The PDK used here is ASAP7 with modified .lib files: the timing, capacitance and power values were changed, while the .lef, .gds and wire RC files are unchanged. All results below are for the modified .lib, and differ from what the original PDK gives.

**src/rtl/esn_pe_pkg.sv**
```systemverilog
// Shared definitions for the ESN PE tile and its sequencer: default tile
// geometry, the tanh-LUT latency, and the sequencer state encoding.
package esn_pe_pkg;

  localparam int DEF_WORD_LEN = 16;
  localparam int DEF_NEU_IN   = 8;
  localparam int DEF_NEU_OUT  = 4;

  // Cycles from stable D/W to a valid tanh-LUT output; the LUT reads this too.
  localparam int DEF_TF_LAT   = 2;

  typedef enum logic [2:0] {
    IDLE    = 3'd0,
    FETCH   = 3'd1,
    LOAD    = 3'd2,
    SETTLE  = 3'd3,
    FIRE    = 3'd4,
    CAPTURE = 3'd5,
    DONE    = 3'd6
  } state_t;

endpackage

```
**src/rtl/esn_pe_sched.sv**
```systemverilog
// Sequencer that time-multiplexes one PE tile over N_GROUPS weight banks and
// gathers every bank's tanh outputs into one result vector, bit-exact.
module esn_pe_sched
  import esn_pe_pkg::*;
#(
  parameter int WORD_LEN = DEF_WORD_LEN,
  parameter int NEU_IN   = DEF_NEU_IN,
  parameter int NEU_OUT  = DEF_NEU_OUT,
  parameter int N_GROUPS = 2,
  parameter int TF_LAT   = DEF_TF_LAT,
  parameter int ADDR_W   = 1
) (
  input  logic                                  clk,
  input  logic                                  rst,
  input  logic                                  start,
  input  logic [WORD_LEN*NEU_IN-1:0]            u_in,
  output logic                                  busy,
  output logic                                  done,
  output logic                                  wmem_rd,
  output logic [ADDR_W-1:0]                     wmem_addr,
  input  logic [WORD_LEN*NEU_IN*NEU_OUT-1:0]    wmem_data,
  output logic [WORD_LEN*NEU_IN-1:0]            pe_d,
  output logic [WORD_LEN*NEU_IN*NEU_OUT-1:0]    pe_w,
  output logic                                  pe_ce,
  input  logic [WORD_LEN*NEU_OUT-1:0]           pe_q,
  output logic [WORD_LEN*NEU_OUT*N_GROUPS-1:0]  x_out,
  output logic                                  x_valid,
  output state_t                                dbg_state
);

  // Handshake: start is a request sampled only while busy is low (IDLE); it is
  // never queued, so a start seen while busy is dropped. Each accepted start
  // yields exactly one done pulse unless rst abandons the pass.

  localparam int GW    = WORD_LEN * NEU_OUT;
  localparam int CNT_W = $clog2(TF_LAT + 1);

  state_t            state, state_nxt;
  logic [ADDR_W-1:0] grp;
  logic [CNT_W-1:0]  settle_cnt;
  logic              grp_last;
  logic              settle_last;

  assign grp_last    = (grp == ADDR_W'(N_GROUPS - 1));
  assign settle_last = (settle_cnt == CNT_W'(TF_LAT - 1));
  assign dbg_state   = state;

  always_ff @(posedge clk) begin
    if (rst) state <= IDLE;
    else     state <= state_nxt;
  end

  always_comb begin
    state_nxt = state;
    case (state)
      IDLE:    if (start) state_nxt = FETCH;
      FETCH:   state_nxt = LOAD;
      LOAD:    state_nxt = SETTLE;
      SETTLE:  if (settle_last) state_nxt = FIRE;
      FIRE:    state_nxt = CAPTURE;
      CAPTURE: state_nxt = grp_last ? DONE : FETCH;
      DONE:    state_nxt = IDLE;
      default: state_nxt = IDLE;
    endcase
  end

  always_comb begin
    busy      = (state != IDLE);
    done      = (state == DONE);
    wmem_rd   = (state == FETCH);
    wmem_addr = (state == FETCH) ? grp : '0;
    pe_ce     = (state == FIRE);
  end

  // D/W registers stay frozen outside their load points so the LUT can settle.
  always_ff @(posedge clk) begin
    if (rst) begin
      grp        <= '0;
      settle_cnt <= '0;
      pe_d       <= '0;
      pe_w       <= '0;
      x_out      <= '0;
      x_valid    <= 1'b0;
    end else begin
      case (state)
        IDLE: begin
          if (start) begin
            pe_d    <= u_in;
            grp     <= '0;
            x_valid <= 1'b0;
          end
        end
        LOAD: begin
          pe_w       <= wmem_data;
          settle_cnt <= '0;
        end
        SETTLE: settle_cnt <= settle_cnt + CNT_W'(1);
        CAPTURE: begin
          for (int g = 0; g < N_GROUPS; g++) begin
            if (grp == ADDR_W'(g)) x_out[g*GW +: GW] <= pe_q;
          end
          if (!grp_last) grp <= grp + ADDR_W'(1);
        end
        DONE: x_valid <= 1'b1;
        default: ;
      endcase
    end
  end

endmodule
```
**config.mk**
```make
export PLATFORM = asap7
export DESIGN_NAME = esn_pe_sched
export DESIGN_NICKNAME = d
export VERILOG_FILES = /design/src/rtl/esn_pe_pkg.sv /design/src/rtl/esn_pe_sched.sv
export SDC_FILE = /design/constraint.sdc
export NUM_CORES = 2
export LEC_CHECK = 0
export BC_NLDM_LIB_FILES = /design/modified/asap7sc7p5t_AO_RVT_FF_nldm_211120.lib /design/modified/asap7sc7p5t_INVBUF_RVT_FF_nldm_220122.lib /design/modified/asap7sc7p5t_OA_RVT_FF_nldm_211120.lib /design/modified/asap7sc7p5t_SIMPLE_RVT_FF_nldm_211120.lib /design/modified/asap7sc7p5t_SEQ_RVT_FF_nldm_220123.lib
export BUFFER_PORTS_ARGS = -buffer_cell BUFx4_ASAP7_75t_R
export CORE_AREA = 1.2 1.2 49.3 49.5
export CORNER = BC
export CTS_CLUSTER_SIZE = 10
export DETAILED_ROUTE_END_ITERATION = 8
export DIE_AREA = 0 0 50.5 50.7
export SLEW_MARGIN = 0
export SYNTH_ARGS = -nofsm -noshare
export SYNTH_HDL_FRONTEND = slang
export SYNTH_SLANG_ARGS = --single-unit
```
**constraint.sdc**
```tcl
# times in ps, capacitances in fF
create_clock -name clk -period 280 [get_ports clk]
set_input_delay 14 -clock clk [delete_from_list [all_inputs] [get_ports clk]]
set_output_delay 14 -clock clk [all_outputs]
set_load 2 [all_outputs]
```
**asap7_excerpts/config.mk**
```make
# Some lines of asap7/config.mk
# The design's config.mk overrides what is set with ?=.
export DONT_USE_CELLS          = *x1p*_ASAP7* *xp*_ASAP7*
export DONT_USE_CELLS          += SDF* ICG*
export IO_PLACER_H             ?= M4
export IO_PLACER_V             ?= M5
export MIN_ROUTING_LAYER       ?= M2
export MIN_CLK_ROUTING_LAYER   ?= M4
export MAX_ROUTING_LAYER       ?= M7
```
**asap7_excerpts/tech.lef**
```lef
# Some lines of asap7/lef/asap7_tech_1x_201209.lef
LAYER M1
  TYPE ROUTING ;
  DIRECTION VERTICAL ;
  PITCH 0.036 ;
  WIDTH 0.018 ;
END M1
LAYER M2
  TYPE ROUTING ;
  DIRECTION HORIZONTAL ;
  WIDTH 0.018 ;
  PITCH 0.045 0.036 ;
END M2
LAYER M3
  TYPE ROUTING ;
  DIRECTION VERTICAL ;
  PITCH 0.036 ;
  WIDTH 0.018 ;
END M3
LAYER M4
  TYPE ROUTING ;
  DIRECTION HORIZONTAL ;
  PITCH 0.048 ;
  WIDTH 0.024 ;
END M4
LAYER M5
  TYPE ROUTING ;
  DIRECTION VERTICAL ;
  PITCH 0.048 ;
  WIDTH 0.024 ;
END M5
LAYER M6
  TYPE ROUTING ;
  DIRECTION HORIZONTAL ;
  PITCH 0.064 ;
  WIDTH 0.032 ;
END M6
LAYER M7
  TYPE ROUTING ;
  DIRECTION VERTICAL ;
  PITCH 0.064 ;
  WIDTH 0.032 ;
  TYPE ROUTING ;
  DIRECTION VERTICAL ;
END M7
# Some lines of asap7/lef/asap7sc7p5t_28_R_1x_220121a.lef
SITE asap7sc7p5t
  CLASS CORE ;
  SIZE 0.054 BY 0.270 ;
END asap7sc7p5t
```
**asap7_excerpts/setRC.tcl**
```tcl
# Some lines of asap7/setRC.tcl
# Resistance in kohm and capacitance in fF, per um of wire. Final timing uses extracted values instead.
set_layer_rc -layer M2 -resistance 4.62311E-02 -capacitance 1.84542E-01
set_layer_rc -layer M3 -resistance 3.63251E-02 -capacitance 1.53955E-01
set_layer_rc -layer M4 -resistance 2.03083E-02 -capacitance 1.89434E-01
set_layer_rc -layer M5 -resistance 1.93005E-02 -capacitance 1.71593E-01
set_layer_rc -layer M6 -resistance 1.18619E-02 -capacitance 1.76146E-01
set_layer_rc -layer M7 -resistance 1.25311E-02 -capacitance 1.47030E-01
set_wire_rc -signal -resistance 3.23151E-02 -capacitance 1.73323E-01
set_wire_rc -clock -resistance 5.13971E-02 -capacitance 1.44549E-01
```
**asap7_excerpts/modified/cells.lib**
```liberty
/* Modified .lib (not the original ASAP7 values) */
/* Excerpt of the modified library that the flow read. Cells: for some kinds of gate, the type with
   the most total area after synthesis. It also covers part of the worst setup path after synthesis.
   Delay tables are given for some arcs of that path, cut to the rows and columns near its slews and
   loads. Of an arc's conditions, only those that set its delay on the path are kept. The other
   tables are samples, cut to their first index points. Units and nominal conditions, the same in
   each file, are given once. Everything else is left out. */
/* /design/modified/asap7sc7p5t_AO_RVT_FF_nldm_211120.lib (modified) */
library (asap7sc7p5t_AO_RVT_FF_nldm_211120) {
  delay_model : table_lookup;
  capacitive_load_unit (1,ff);
  leakage_power_unit : "1pW";
  time_unit : "1ps";
  voltage_unit : "1V";
  input_threshold_pct_fall : 50;
  input_threshold_pct_rise : 50;
  nom_voltage : 0.77;
  output_threshold_pct_fall : 50;
  output_threshold_pct_rise : 50;
  slew_lower_threshold_pct_fall : 10;
  slew_lower_threshold_pct_rise : 10;
  slew_upper_threshold_pct_fall : 90;
  slew_upper_threshold_pct_rise : 90;
  lu_table_template (delay_template_7x7_x1) {
    variable_1 : input_net_transition;
    variable_2 : total_output_net_capacitance;
  }
  cell (AO21x1_ASAP7_75t_R) {
    area : 0.08748;
    leakage_power () {
      value : 96.7778;
    }
    pin (Y) {
      direction : output;
      function : "(A1 * A2) + (B)";
      max_capacitance : 46.08;
      timing () {
        related_pin : "A1";
        timing_sense : positive_unate;
        timing_type : combinational;
        cell_rise (delay_template_7x7_x1) {
          index_1 ("5, 10");
          index_2 ("0.72, 1.44");
          values ( \
            "16.2433, 19.2398", \
            "17.3998, 20.4013" \
          );
        }
      }
    }
    pin (A1) {
      direction : input;
      capacitance : 0.899012;
      rise_capacitance : 0.899012;
      fall_capacitance : 0.886816;
    }
    pin (A2) {
      direction : input;
      capacitance : 0.919551;
      rise_capacitance : 0.919551;
      fall_capacitance : 0.919301;
    }
    pin (B) {
      direction : input;
      capacitance : 0.919971;
      rise_capacitance : 0.908886;
      fall_capacitance : 0.919971;
    }
  }
}
/* /design/modified/asap7sc7p5t_INVBUF_RVT_FF_nldm_220122.lib (modified) */
library (asap7sc7p5t_INVBUF_RVT_FF_nldm_211120) {
  lu_table_template (delay_template_7x7_x1) {
    variable_1 : input_net_transition;
    variable_2 : total_output_net_capacitance;
  }
  cell (BUFx2_ASAP7_75t_R) {
    area : 0.0729;
    leakage_power () {
      value : 106.984;
    }
    pin (Y) {
      direction : output;
      function : "A";
      max_capacitance : 92.16;
    }
    pin (A) {
      direction : input;
      capacitance : 0.628976;
      rise_capacitance : 0.628976;
      fall_capacitance : 0.62861;
    }
  }
  cell (BUFx3_ASAP7_75t_R) {
    area : 0.08748;
    pin (Y) {
      direction : output;
      function : "A";
      max_capacitance : 92.16;
      timing () {
        related_pin : "A";
        timing_sense : positive_unate;
        timing_type : combinational;
        cell_fall (delay_template_7x7_x1) {
          index_1 ("10, 20");
          index_2 ("5.76, 11.52");
          values ( \
            "20.827, 26.3465", \
            "24.3754, 29.9097" \
          );
        }
      }
    }
    pin (A) {
      direction : input;
      capacitance : 0.755929;
      rise_capacitance : 0.755769;
      fall_capacitance : 0.755929;
    }
  }
  cell (INVx1_ASAP7_75t_R) {
    area : 0.04374;
    leakage_power () {
      value : 51.8598;
    }
    pin (Y) {
      direction : output;
      function : "!A";
      max_capacitance : 46.08;
      timing () {
        related_pin : "A";
        timing_sense : negative_unate;
        timing_type : combinational;
        cell_rise (delay_template_7x7_x1) {
          index_1 ("5, 10, 20");
          index_2 ("0.72, 1.44, 2.88");
          values ( \
            "4.06697, 5.61338, 8.64149", \
            "5.22433, 6.9302, 9.94468", \
            "6.86221, 9.12813, 12.6987" \
          );
        }
      }
    }
    pin (A) {
      direction : input;
      capacitance : 0.929854;
      rise_capacitance : 0.929802;
      fall_capacitance : 0.929854;
    }
  }
}
/* /design/modified/asap7sc7p5t_OA_RVT_FF_nldm_211120.lib (modified) */
library (asap7sc7p5t_OA_RVT_FF_nldm_211120) {
  lu_table_template (delay_template_7x7_x1) {
    variable_1 : input_net_transition;
    variable_2 : total_output_net_capacitance;
  }
  power_lut_template (power_template_7x7_x1) {
    variable_1 : input_transition_time;
    variable_2 : total_output_net_capacitance;
  }
  cell (OA211x2_ASAP7_75t_R) {
    area : 0.11664;
    leakage_power () {
      value : 186.779;
    }
    pin (Y) {
      direction : output;
      function : "(A1 * B * C) + (A2 * B * C)";
      max_capacitance : 92.16;
      timing () {
        related_pin : "B";
        timing_sense : positive_unate;
        timing_type : combinational;
        when : "(A1 * !A2 * C)";
        cell_rise (delay_template_7x7_x1) {
          index_1 ("5, 10, 20, 40");
          index_2 ("1.44, 2.88");
          values ( \
            "17.9868, 20.5731", \
            "18.9042, 21.4898", \
            "20.8258, 23.4118", \
            "23.8325, 26.4405" \
          );
        }
      }
      internal_power () {
        related_pin : "C";
        when : "(!A1 * A2 * B)";
        rise_power (power_template_7x7_x1) {
          index_1 ("5, 10, 20");
          index_2 ("1.44, 2.88");
          values ( \
            "0.270896, 0.277977", \
            "0.268383, 0.275225", \
            "0.265265, 0.271046" \
          );
        }
      }
    }
    pin (A1) {
      direction : input;
      capacitance : 0.551989;
      rise_capacitance : 0.547372;
      fall_capacitance : 0.551989;
    }
    pin (A2) {
      direction : input;
      capacitance : 0.581827;
      rise_capacitance : 0.581468;
      fall_capacitance : 0.581827;
    }
    pin (B) {
      direction : input;
      capacitance : 0.445757;
      rise_capacitance : 0.445757;
      fall_capacitance : 0.438897;
    }
    pin (C) {
      direction : input;
      capacitance : 0.456206;
      rise_capacitance : 0.456206;
      fall_capacitance : 0.447925;
    }
  }
}
/* /design/modified/asap7sc7p5t_SIMPLE_RVT_FF_nldm_211120.lib (modified) */
library (asap7sc7p5t_SIMPLE_RVT_FF_nldm_250407) {
  lu_table_template (delay_template_7x7) {
    variable_1 : input_net_transition;
    variable_2 : total_output_net_capacitance;
  }
  power_lut_template (power_template_7x7) {
    variable_1 : input_transition_time;
    variable_2 : total_output_net_capacitance;
  }
  cell (AND3x1_ASAP7_75t_R) {
    area : 0.08748;
    cell_leakage_power : 87.6959;
    leakage_power () {
      value : 87.6959;
    }
    pin (Y) {
      direction : output;
      function : "(A * B * C)";
      max_capacitance : 46.08;
      timing () {
        related_pin : "A";
        timing_sense : positive_unate;
        timing_type : combinational;
        cell_rise (delay_template_7x7) {
          index_1 ("5, 10");
          index_2 ("0.72, 1.44");
          values ( \
            "21.3258, 24.7917", \
            "23.0259, 26.4726" \
          );
        }
      }
    }
    pin (A) {
      direction : input;
      capacitance : 0.705588;
      rise_capacitance : 0.704616;
      fall_capacitance : 0.705588;
    }
    pin (B) {
      direction : input;
      capacitance : 0.661443;
      rise_capacitance : 0.661443;
      fall_capacitance : 0.649378;
    }
    pin (C) {
      direction : input;
      capacitance : 0.69705;
      rise_capacitance : 0.69705;
      fall_capacitance : 0.684156;
    }
  }
  cell (NAND2x1_ASAP7_75t_R) {
    area : 0.08748;
    cell_leakage_power : 135.822;
    leakage_power () {
      value : 135.822;
    }
    pin (Y) {
      direction : output;
      function : "(!A) + (!B)";
      max_capacitance : 46.08;
      timing () {
        related_pin : "B";
        timing_sense : negative_unate;
        timing_type : combinational;
        cell_rise (delay_template_7x7) {
          index_1 ("10, 20, 40");
          index_2 ("0.72, 1.44, 2.88");
          values ( \
            "10.2231, 12.9905, 18.1962", \
            "13.1605, 16.8204, 22.6169", \
            "17.4619, 22.2569, 29.8666" \
          );
        }
      }
      internal_power () {
        related_pin : "B";
        rise_power (power_template_7x7) {
          index_1 ("5, 10, 20");
          index_2 ("0.72, 1.44");
          values ( \
            "0.261582, 0.285994", \
            "0.238578, 0.259758", \
            "0.230446, 0.243116" \
          );
        }
      }
    }
    pin (A) {
      direction : input;
      capacitance : 1.10056;
      rise_capacitance : 1.10056;
      fall_capacitance : 1.06622;
    }
    pin (B) {
      direction : input;
      capacitance : 1.10216;
      rise_capacitance : 1.10052;
      fall_capacitance : 1.10216;
    }
  }
  cell (NOR2x1_ASAP7_75t_R) {
    area : 0.08748;
    cell_leakage_power : 41.7443;
    leakage_power () {
      value : 41.7443;
    }
    pin (Y) {
      direction : output;
      function : "(!A * !B)";
      max_capacitance : 46.08;
      timing () {
        related_pin : "A";
        timing_sense : negative_unate;
        timing_type : combinational;
        cell_rise (delay_template_7x7) {
          index_1 ("5, 10");
          index_2 ("0.72, 1.44");
          values ( \
            "6.17799, 7.89804", \
            "7.28769, 9.06264" \
          );
        }
      }
    }
    pin (A) {
      direction : input;
      capacitance : 1.08944;
      rise_capacitance : 1.05275;
      fall_capacitance : 1.08944;
    }
    pin (B) {
      direction : input;
      capacitance : 1.10419;
      rise_capacitance : 1.10419;
      fall_capacitance : 1.10223;
    }
  }
  cell (OR2x2_ASAP7_75t_R) {
    area : 0.08748;
    cell_leakage_power : 189.034;
    leakage_power () {
      value : 189.034;
    }
    pin (Y) {
      direction : output;
      function : "(A) + (B)";
      max_capacitance : 92.16;
    }
    pin (A) {
      direction : input;
      capacitance : 0.872661;
      rise_capacitance : 0.853497;
      fall_capacitance : 0.872661;
    }
    pin (B) {
      direction : input;
      capacitance : 0.869504;
      rise_capacitance : 0.869504;
      fall_capacitance : 0.868636;
    }
  }
  cell (OR4x1_ASAP7_75t_R) {
    area : 0.10206;
    pin (Y) {
      direction : output;
      function : "(A) + (B) + (C) + (D)";
      max_capacitance : 46.08;
      timing () {
        related_pin : "C";
        timing_sense : positive_unate;
        timing_type : combinational;
        cell_fall (delay_template_7x7) {
          index_1 ("20, 40, 80");
          index_2 ("1.44, 2.88");
          values ( \
            "22.5973, 26.0827", \
            "24.8791, 28.4082", \
            "28.3739, 32.0173" \
          );
        }
      }
    }
    pin (A) {
      direction : input;
      capacitance : 0.998534;
      rise_capacitance : 0.998534;
      fall_capacitance : 0.996178;
    }
    pin (B) {
      direction : input;
      capacitance : 0.93274;
      rise_capacitance : 0.915259;
      fall_capacitance : 0.93274;
    }
    pin (C) {
      direction : input;
      capacitance : 0.930748;
      rise_capacitance : 0.911492;
      fall_capacitance : 0.930748;
    }
    pin (D) {
      direction : input;
      capacitance : 0.958273;
      rise_capacitance : 0.937338;
      fall_capacitance : 0.958273;
    }
  }
}
/* /design/modified/asap7sc7p5t_SEQ_RVT_FF_nldm_220123.lib (modified) */
library (asap7sc7p5t_SEQ_RVT_FF_nldm_220123) {
  lu_table_template (delay_template_7x7) {
    variable_1 : input_net_transition;
    variable_2 : total_output_net_capacitance;
  }
  power_lut_template (passive_power_template_7x1) {
    variable_1 : input_transition_time;
  }
  cell (DFFHQNx1_ASAP7_75t_R) {
    area : 0.2916;
    leakage_power () {
      value : 230.568;
    }
    pin (QN) {
      direction : output;
      function : "IQN";
      max_capacitance : 46.08;
      timing () {
        related_pin : "CLK";
        timing_sense : non_unate;
        timing_type : rising_edge;
        cell_fall (delay_template_7x7) {
          index_1 ("5, 10");
          index_2 ("1.44, 2.88, 5.76, 11.52");
          values ( \
            "49.7467, 57.776, 70.0914, 90.6323", \
            "51.8708, 59.902, 72.2161, 92.7365" \
          );
        }
      }
    }
    pin (CLK) {
      direction : input;
      capacitance : 0.626412;
      rise_capacitance : 0.620939;
      fall_capacitance : 0.626412;
      internal_power () {
        when : "(!D * !QN)";
        fall_power (passive_power_template_7x1) {
          index_1 ("5, 10, 20");
          values ( \
            "0.897824, 0.890577, 0.884126" \
          );
        }
      }
    }
    pin (D) {
      direction : input;
      capacitance : 0.74562;
      rise_capacitance : 0.74562;
      fall_capacitance : 0.743107;
    }
    ff (IQN,IQNN) {
      clocked_on : "CLK";
      next_state : "!D";
    }
  }
}
```
Results with the modified .lib:
# Word level (Yosys, flattened, before mapping)
# Cells that the tools add are included.
# Widths: inputs -> output; s select.
dict set report word_totals {
  out_inout_bits 777
  inputBits 707
  reg_bits 775
  elab_cells 41
}
dict set report classes {
  muxes 10
  bitwise_logic 1
  n_eq_ne 9
  reduce_logical 11
  add_sub_neg 2
}
# cell count
set ops {}
lappend ops {{$pmux 3 s6} 1}
lappend ops {{$reduce_and 2->1} 6}
lappend ops {{$eq 3x3->1 const B} 3}
lappend ops {{$mux 3} 3}
lappend ops {{$eq 3x2->1 const B} 2}
lappend ops {{$reduce_bool 2->1} 3}
lappend ops {{$ne 2x2->1 const B} 2}
lappend ops {{$pmux 1 s2} 2}
lappend ops {{$pmux 2 s2} 1}
lappend ops {{$eq 3x1->1 const B} 1}
lappend ops {{$logic_not 3->1} 1}
lappend ops {{$mux 1} 3}
lappend ops {{$reduce_bool 3->1} 1}
lappend ops {{$add 2x1->2 const B} 1}
lappend ops {{$eq 2x1->1 const B} 1}
lappend ops {{$add 1x1->1 const B} 1}
lappend ops {{$not 1->1} 1}

# Depth between registers and ports, before layout
dict set report logic_depth {
  depth_word 3
  depth_mapped 8
  mapped_depth_nobuf 4
}

# Least setup slack after synthesis
# Ideal clock, no wire load.
dict set report synth_path {
  path_type {reg2reg}
  from {register state[0] (netlist: dbg_state[0])}
  to {register x_out[10]}
  path_stages_with_launch 7
  path_slack_ps 56.9
  arrival_ps 202.0
  required_ps 259.0
  setup_ps 21.0
  n_path_buf 3
  cell_sequence {DFFHQNx1 > BUFx2 > OR4x1 > BUFx3 > BUFx4f > NAND2x1 > OA211x2}
}
dict set report synth_between {
  elab_chain_cells 2
}
# element line_no
set synth_lines {}
lappend synth_lines {{from (decl)} esn_pe_sched.sv:38} ;# state_t state, state_nxt;
lappend synth_lines {{from (signal assigned)} esn_pe_sched.sv:50} ;# else state <= state_nxt;
lappend synth_lines {{$eq 3x3->1} esn_pe_sched.sv:85} ;# case (state)
lappend synth_lines {{$reduce_and 2->1 (no source line)} n/a}
lappend synth_lines {{to (signal, indexed assignment)} esn_pe_sched.sv:100} ;# if (grp == ADDR_W'(g)) x_out[g*GW +: GW] <= pe_q;
lappend synth_lines {{to (decl)} esn_pe_sched.sv:26} ;# output logic [WORD_LEN*NEU_OUT*N_GROUPS-1:0] x_out,
# No other way between the ends.
# A chain may end at the register's enable or synchronous reset.

# Worst setup path after layout
dict set report layout_path {
  from {register state[2] (netlist: dbg_state[2])}
  to {register x_out[96]}
}
# Same word-level chain as after synthesis.

# Cells and area after synthesis, for the excerpt's cell types
# lib_cell count area_um2
set synth_cells_by_type {}
lappend synth_cells_by_type {DFFHQNx1 775 225.990}
lappend synth_cells_by_type {OA211x2 770 89.813}
lappend synth_cells_by_type {NAND2x1 641 56.075}
lappend synth_cells_by_type {INVx1 777 33.986}
lappend synth_cells_by_type {OR2x2 128 11.197}
lappend synth_cells_by_type {BUFx2 123 8.967}
lappend synth_cells_by_type {BUFx3 41 3.587}
lappend synth_cells_by_type {AND3x1 5 0.437}
lappend synth_cells_by_type {OR4x1 3 0.306}
lappend synth_cells_by_type {AO21x1 2 0.175}
lappend synth_cells_by_type {NOR2x1 1 0.087}
lappend synth_cells_by_type {{other types (12)} 115 15.557}
lappend synth_cells_by_type {total 3381 446.177}

# Cell delays on the worst setup path before layout
# Ideal clock, no wire load.
dict set report synth_path_start {
  path_type {reg2reg}
  launch_clk_at_ps 0.0
}
# lib_cell arc edges input_transition_ps load_cap_fF cell_delay_ps out_arrival_ps
set synth_path_arcs {}
lappend synth_path_arcs {DFFHQNx1 {CLK -> QN} {rise -> fall} 0.0 3.58 58.6 58.6}
lappend synth_path_arcs {BUFx2 {A -> Y} {fall -> fall} 38.9 7.62 35.9 94.5}
lappend synth_path_arcs {OR4x1 {C -> Y} {fall -> fall} 25.9 2.14 25.0 119.5}
lappend synth_path_arcs {BUFx3 {A -> Y} {fall -> fall} 12.8 9.08 25.0 144.5}
lappend synth_path_arcs {BUFx4f {A -> Y} {fall -> fall} 20.8 11.02 26.9 171.3}
lappend synth_path_arcs {NAND2x1 {B -> Y} {fall -> rise} 19.8 0.45 11.7 183.0}
lappend synth_path_arcs {OA211x2 {B -> Y} {rise -> rise} 17.0 0.75 19.0 202.0}
dict set report synth_path_end {
  arrival_ps 202.0
  required_ps 259.0
  path_slack_ps 56.9
}

Results with the modified .lib:
==> impl_metrics.env <==
export IMPL_grtUsageTotal=0.0995
export IMPL_worstPathRequired_ps=355
export IMPL_area_growth_pct=82.2
export IMPL_finalPower_mw=15.1
export IMPL_io_pins=1484
export IMPL_ir_worst_vdd_mv=9.76
export IMPL_critPathKind="reg2reg"
export IMPL_syn_inst=3381
export IMPL_timing_final_crit_share=1.08
export IMPL_fmax_ghz=3.31
export IMPL_grt_start_max_net_pins=81
export IMPL_clockBufferDepth=3
export IMPL_yosys_area_top_type_share=0.507
export IMPL_routed_via_density=6.49
export IMPL_cp_max_fo=80
export IMPL_cts_tree="done"
export IMPL_cts_buffers_inserted=87
export IMPL_start_util=0.193
export IMPL_fin_util=0.352
export IMPL_drt_wl_total_um=23900
export IMPL_maxCapViolations=0
export IMPL_core_area_um2=2310
export IMPL_p_per_area_nw_per_um2=18600
export IMPL_rows=178
export IMPL_synth_comb_area_leader="compound AO/OA/AOI/OAI gates"
export IMPL_status="complete, but fails checks"
export IMPL_grt_pass1_vias=39100
export IMPL_antenna_left=0
export IMPL_end_kind="register"
export IMPL_avgSynthCellArea_um2=0.132
export IMPL_synth_cell_types=23
export IMPL_place_gp_congestion=0.631
export IMPL_dp_hpwl_um=18200
export IMPL_worst_pin_slew_ps=195
export IMPL_final_area_um2=813
export IMPL_relSlewSlack=0.392
export IMPL_routedWlPerCell_um=3.14
export IMPL_cp_slowest_stage_delay_ps=67
export IMPL_syn_nets=4088
export IMPL_synth_seq_cells=775
export IMPL_cp_slowest_cell="DFFHQNx2"
export IMPL_synth_seq_area_share=0.507
export IMPL_grt_pass1_wl_um=29300
export IMPL_netlist_top_cell_by_area="DFFHQNx1"
export IMPL_synth_compound_area_frac=0.204
export IMPL_cp_start_kind="register"
export IMPL_violations="hold timing, setup timing"
export IMPL_h_tree_depth=3
export IMPL_port_buffers=1483
export IMPL_root_buffer="BUFx16f"
export IMPL_synth_simple_area_share=0.155
export IMPL_p_leak_nw=774
export IMPL_clock_sinks=775
export IMPL_slew_violations=0
export IMPL_drive_gt1_frac=0.695
export IMPL_ys_top_cells_by_area="DFFHQNx1 (51%), OA211x2 (20%), NAND2x1 (13%), INVx1 (7.6%), OR2x2 (2.5%)"
export IMPL_r2r_slack_ps=-22
export IMPL_clkTransAtPathRegs_ps=13
export IMPL_cp_arrival_ps=377
export IMPL_setup_violations=32
export IMPL_die_w_um=50.5
export IMPL_die_area_um2=2560
export IMPL_layout_min_cycle_time_ps=302
export IMPL_setup_ws_ps=-21.8
export IMPL_cp_cell_sequence="BUFx6f -> BUFx3 -> OR4x2 -> BUFx24 -> NAND2x1 -> OA211x2"
export IMPL_post_route_drc_count=0
export IMPL_path_delay_family="buffers and inverters"
export IMPL_drtPass1Iterations=4
export IMPL_clk_latency_ps=98
export IMPL_n_antenna_cell=0
export IMPL_fillers=9831
export IMPL_placed_cells=5145
export IMPL_syn_area_um2=446
export IMPL_dieHeight_um=50.7
export IMPL_fin_hold_ws_ps=-33.9
export IMPL_synth_xor_area_frac=0
export IMPL_final_instance_count_excl_fill=7594
export IMPL_rsz0062_at_grt="true"
export IMPL_placed_area_um2=596
export IMPL_hold_path_class="in2reg"
export IMPL_dr_total_vias=49300
export IMPL_synthAdderAreaFrac=0
export IMPL_finalHoldViolCount=451
export IMPL_yosysWarnings=1
export IMPL_setup_tns_final_ps=-277
export IMPL_drtIter0Drc=908
export IMPL_overflow=0
export IMPL_critPathBufInv=3
export IMPL_fin_skew_ps=17.7
export IMPL_nNetsFinal=7847
[per-layer routing]
layer,up-vias,wire [um],track usage
M1,18200,-,-
M2,25900,7370,0.176
M3,3991,10800,0.184
M4,1221,3410,0.0741
M5,12,2220,0.0609
M6,0,9,0
M7,-,0,0
[worst reg2reg max path, stage delays in order, from the launching register on]
cell and delay (ps):
DFFHQNx2 67, BUFx6f 22, BUFx3 17, OR4x2 28, BUFx24 31, NAND2x1 90, OA211x2 23
[registers in the layout, indices dropped and copies added, names as in the netlist]
name	flops
grp	1
pe_d	128
x_valid	1
settle_cnt	2
dbg_state	3
pe_w	512
x_out	128
[layout make-up]
class                   count  area [um2]  area share
multi-input cells        1569         162       0.199
clock buffers              90        37.3      0.0459
clock inverters             7        3.24     0.00398
inverters                 779        34.2      0.0421
repair buffers           3928         337       0.415
well taps                 446        13.0      0.0160
flip-flops and latches    775         226       0.278
[path summary, 6_finish.rpt]
kind / startpoint / depth (start not counted) / endpoint
max: dbg_state[2]$_SDFFE_PP0P_ / 6 / x_out[96]$_SDFFE_PP0P_
min: wmem_data[31] / 4 / pe_w[31]$_SDFFE_PP0P_
max reg2reg: dbg_state[2]$_SDFFE_PP0P_ / 6 / x_out[96]$_SDFFE_PP0P_
min reg2reg: pe_d[24]$_SDFFE_PP0P_ / 2 / pe_d[24]$_SDFFE_PP0P_
[where the power goes]
| part | internal (mW) | switching (mW) | total [mW] |
|---|---|---|---|
| combinational | 1.90 | 1.65 | 3.55 |
| clock | 3.04 | 2.22 | 5.26 |
| sequential | 5.94 | 0.330 | 6.27 |
[Yosys cell counts (all sizes together)]
cell	count
INV	779
DFFHQN	775
OA211	770
NAND2	642
BUF	258
OR2	128
OA21	8
AND3	6
OR3	4
AND2	3
OR4	3
AO21	2
AND5	1
NOR2	1
OAI22	1
[repair_timing]
| item | 4_1_cts | 5_1_grt |
|---|---|---|
| resized for setup | 37 | 61 |
| hold endpoints to repair | 775 | 698 |
| hold buffers | 1053 | 1267 |
| pin swaps | 4 | 3 |
| setup endpoints to repair | 16 | 346 |
| gates cloned | 2 | 5 |
| setup buffers | 12 | 13 |
[stage by stage]
step / worst slack [ps] / hold WS, ps
2_1_floorplan: 56.9 / 11.6
3_3_place_gp: 19.2 / 35.2
3_5_place_dp: 15.9 / 35.7
4_1_cts: -16.1 / -78.0
5_1_grt: -22.3 / -42.3
6_report: -21.8 / -33.9
[cell families (layout without fill, tap and decap cells)]
family          after synthesis  in the layout
compound gates              781            781
simple gates                788            788
buf+inv                    1037           4804
flops                       775            775
[cell usage in the layout, fill, tap and decap left out, types with 3 or more instances in the layout]
| master | instances |
|---|---|
| BUFx3 | 59 |
| BUFx24 | 80 |
| BUFx4 | 1481 |
| BUFx6f | 37 |
| NAND2x1 | 624 |
| BUFx12f | 14 |
| OA211x2 | 770 |
| AND3x4 | 4 |
| CKINVDCx20 | 3 |
| OA21x2 | 8 |
| BUFx10 | 3 |
| BUFx4f | 14 |
| NAND2x2 | 18 |
| BUFx16f | 9 |
| BUFx2 | 2321 |
| OR2x2 | 128 |
| OR3x1 | 3 |
| DFFHQNx1 | 773 |
| INVx1 | 775 |
Power figures use the tool's default switching activity.
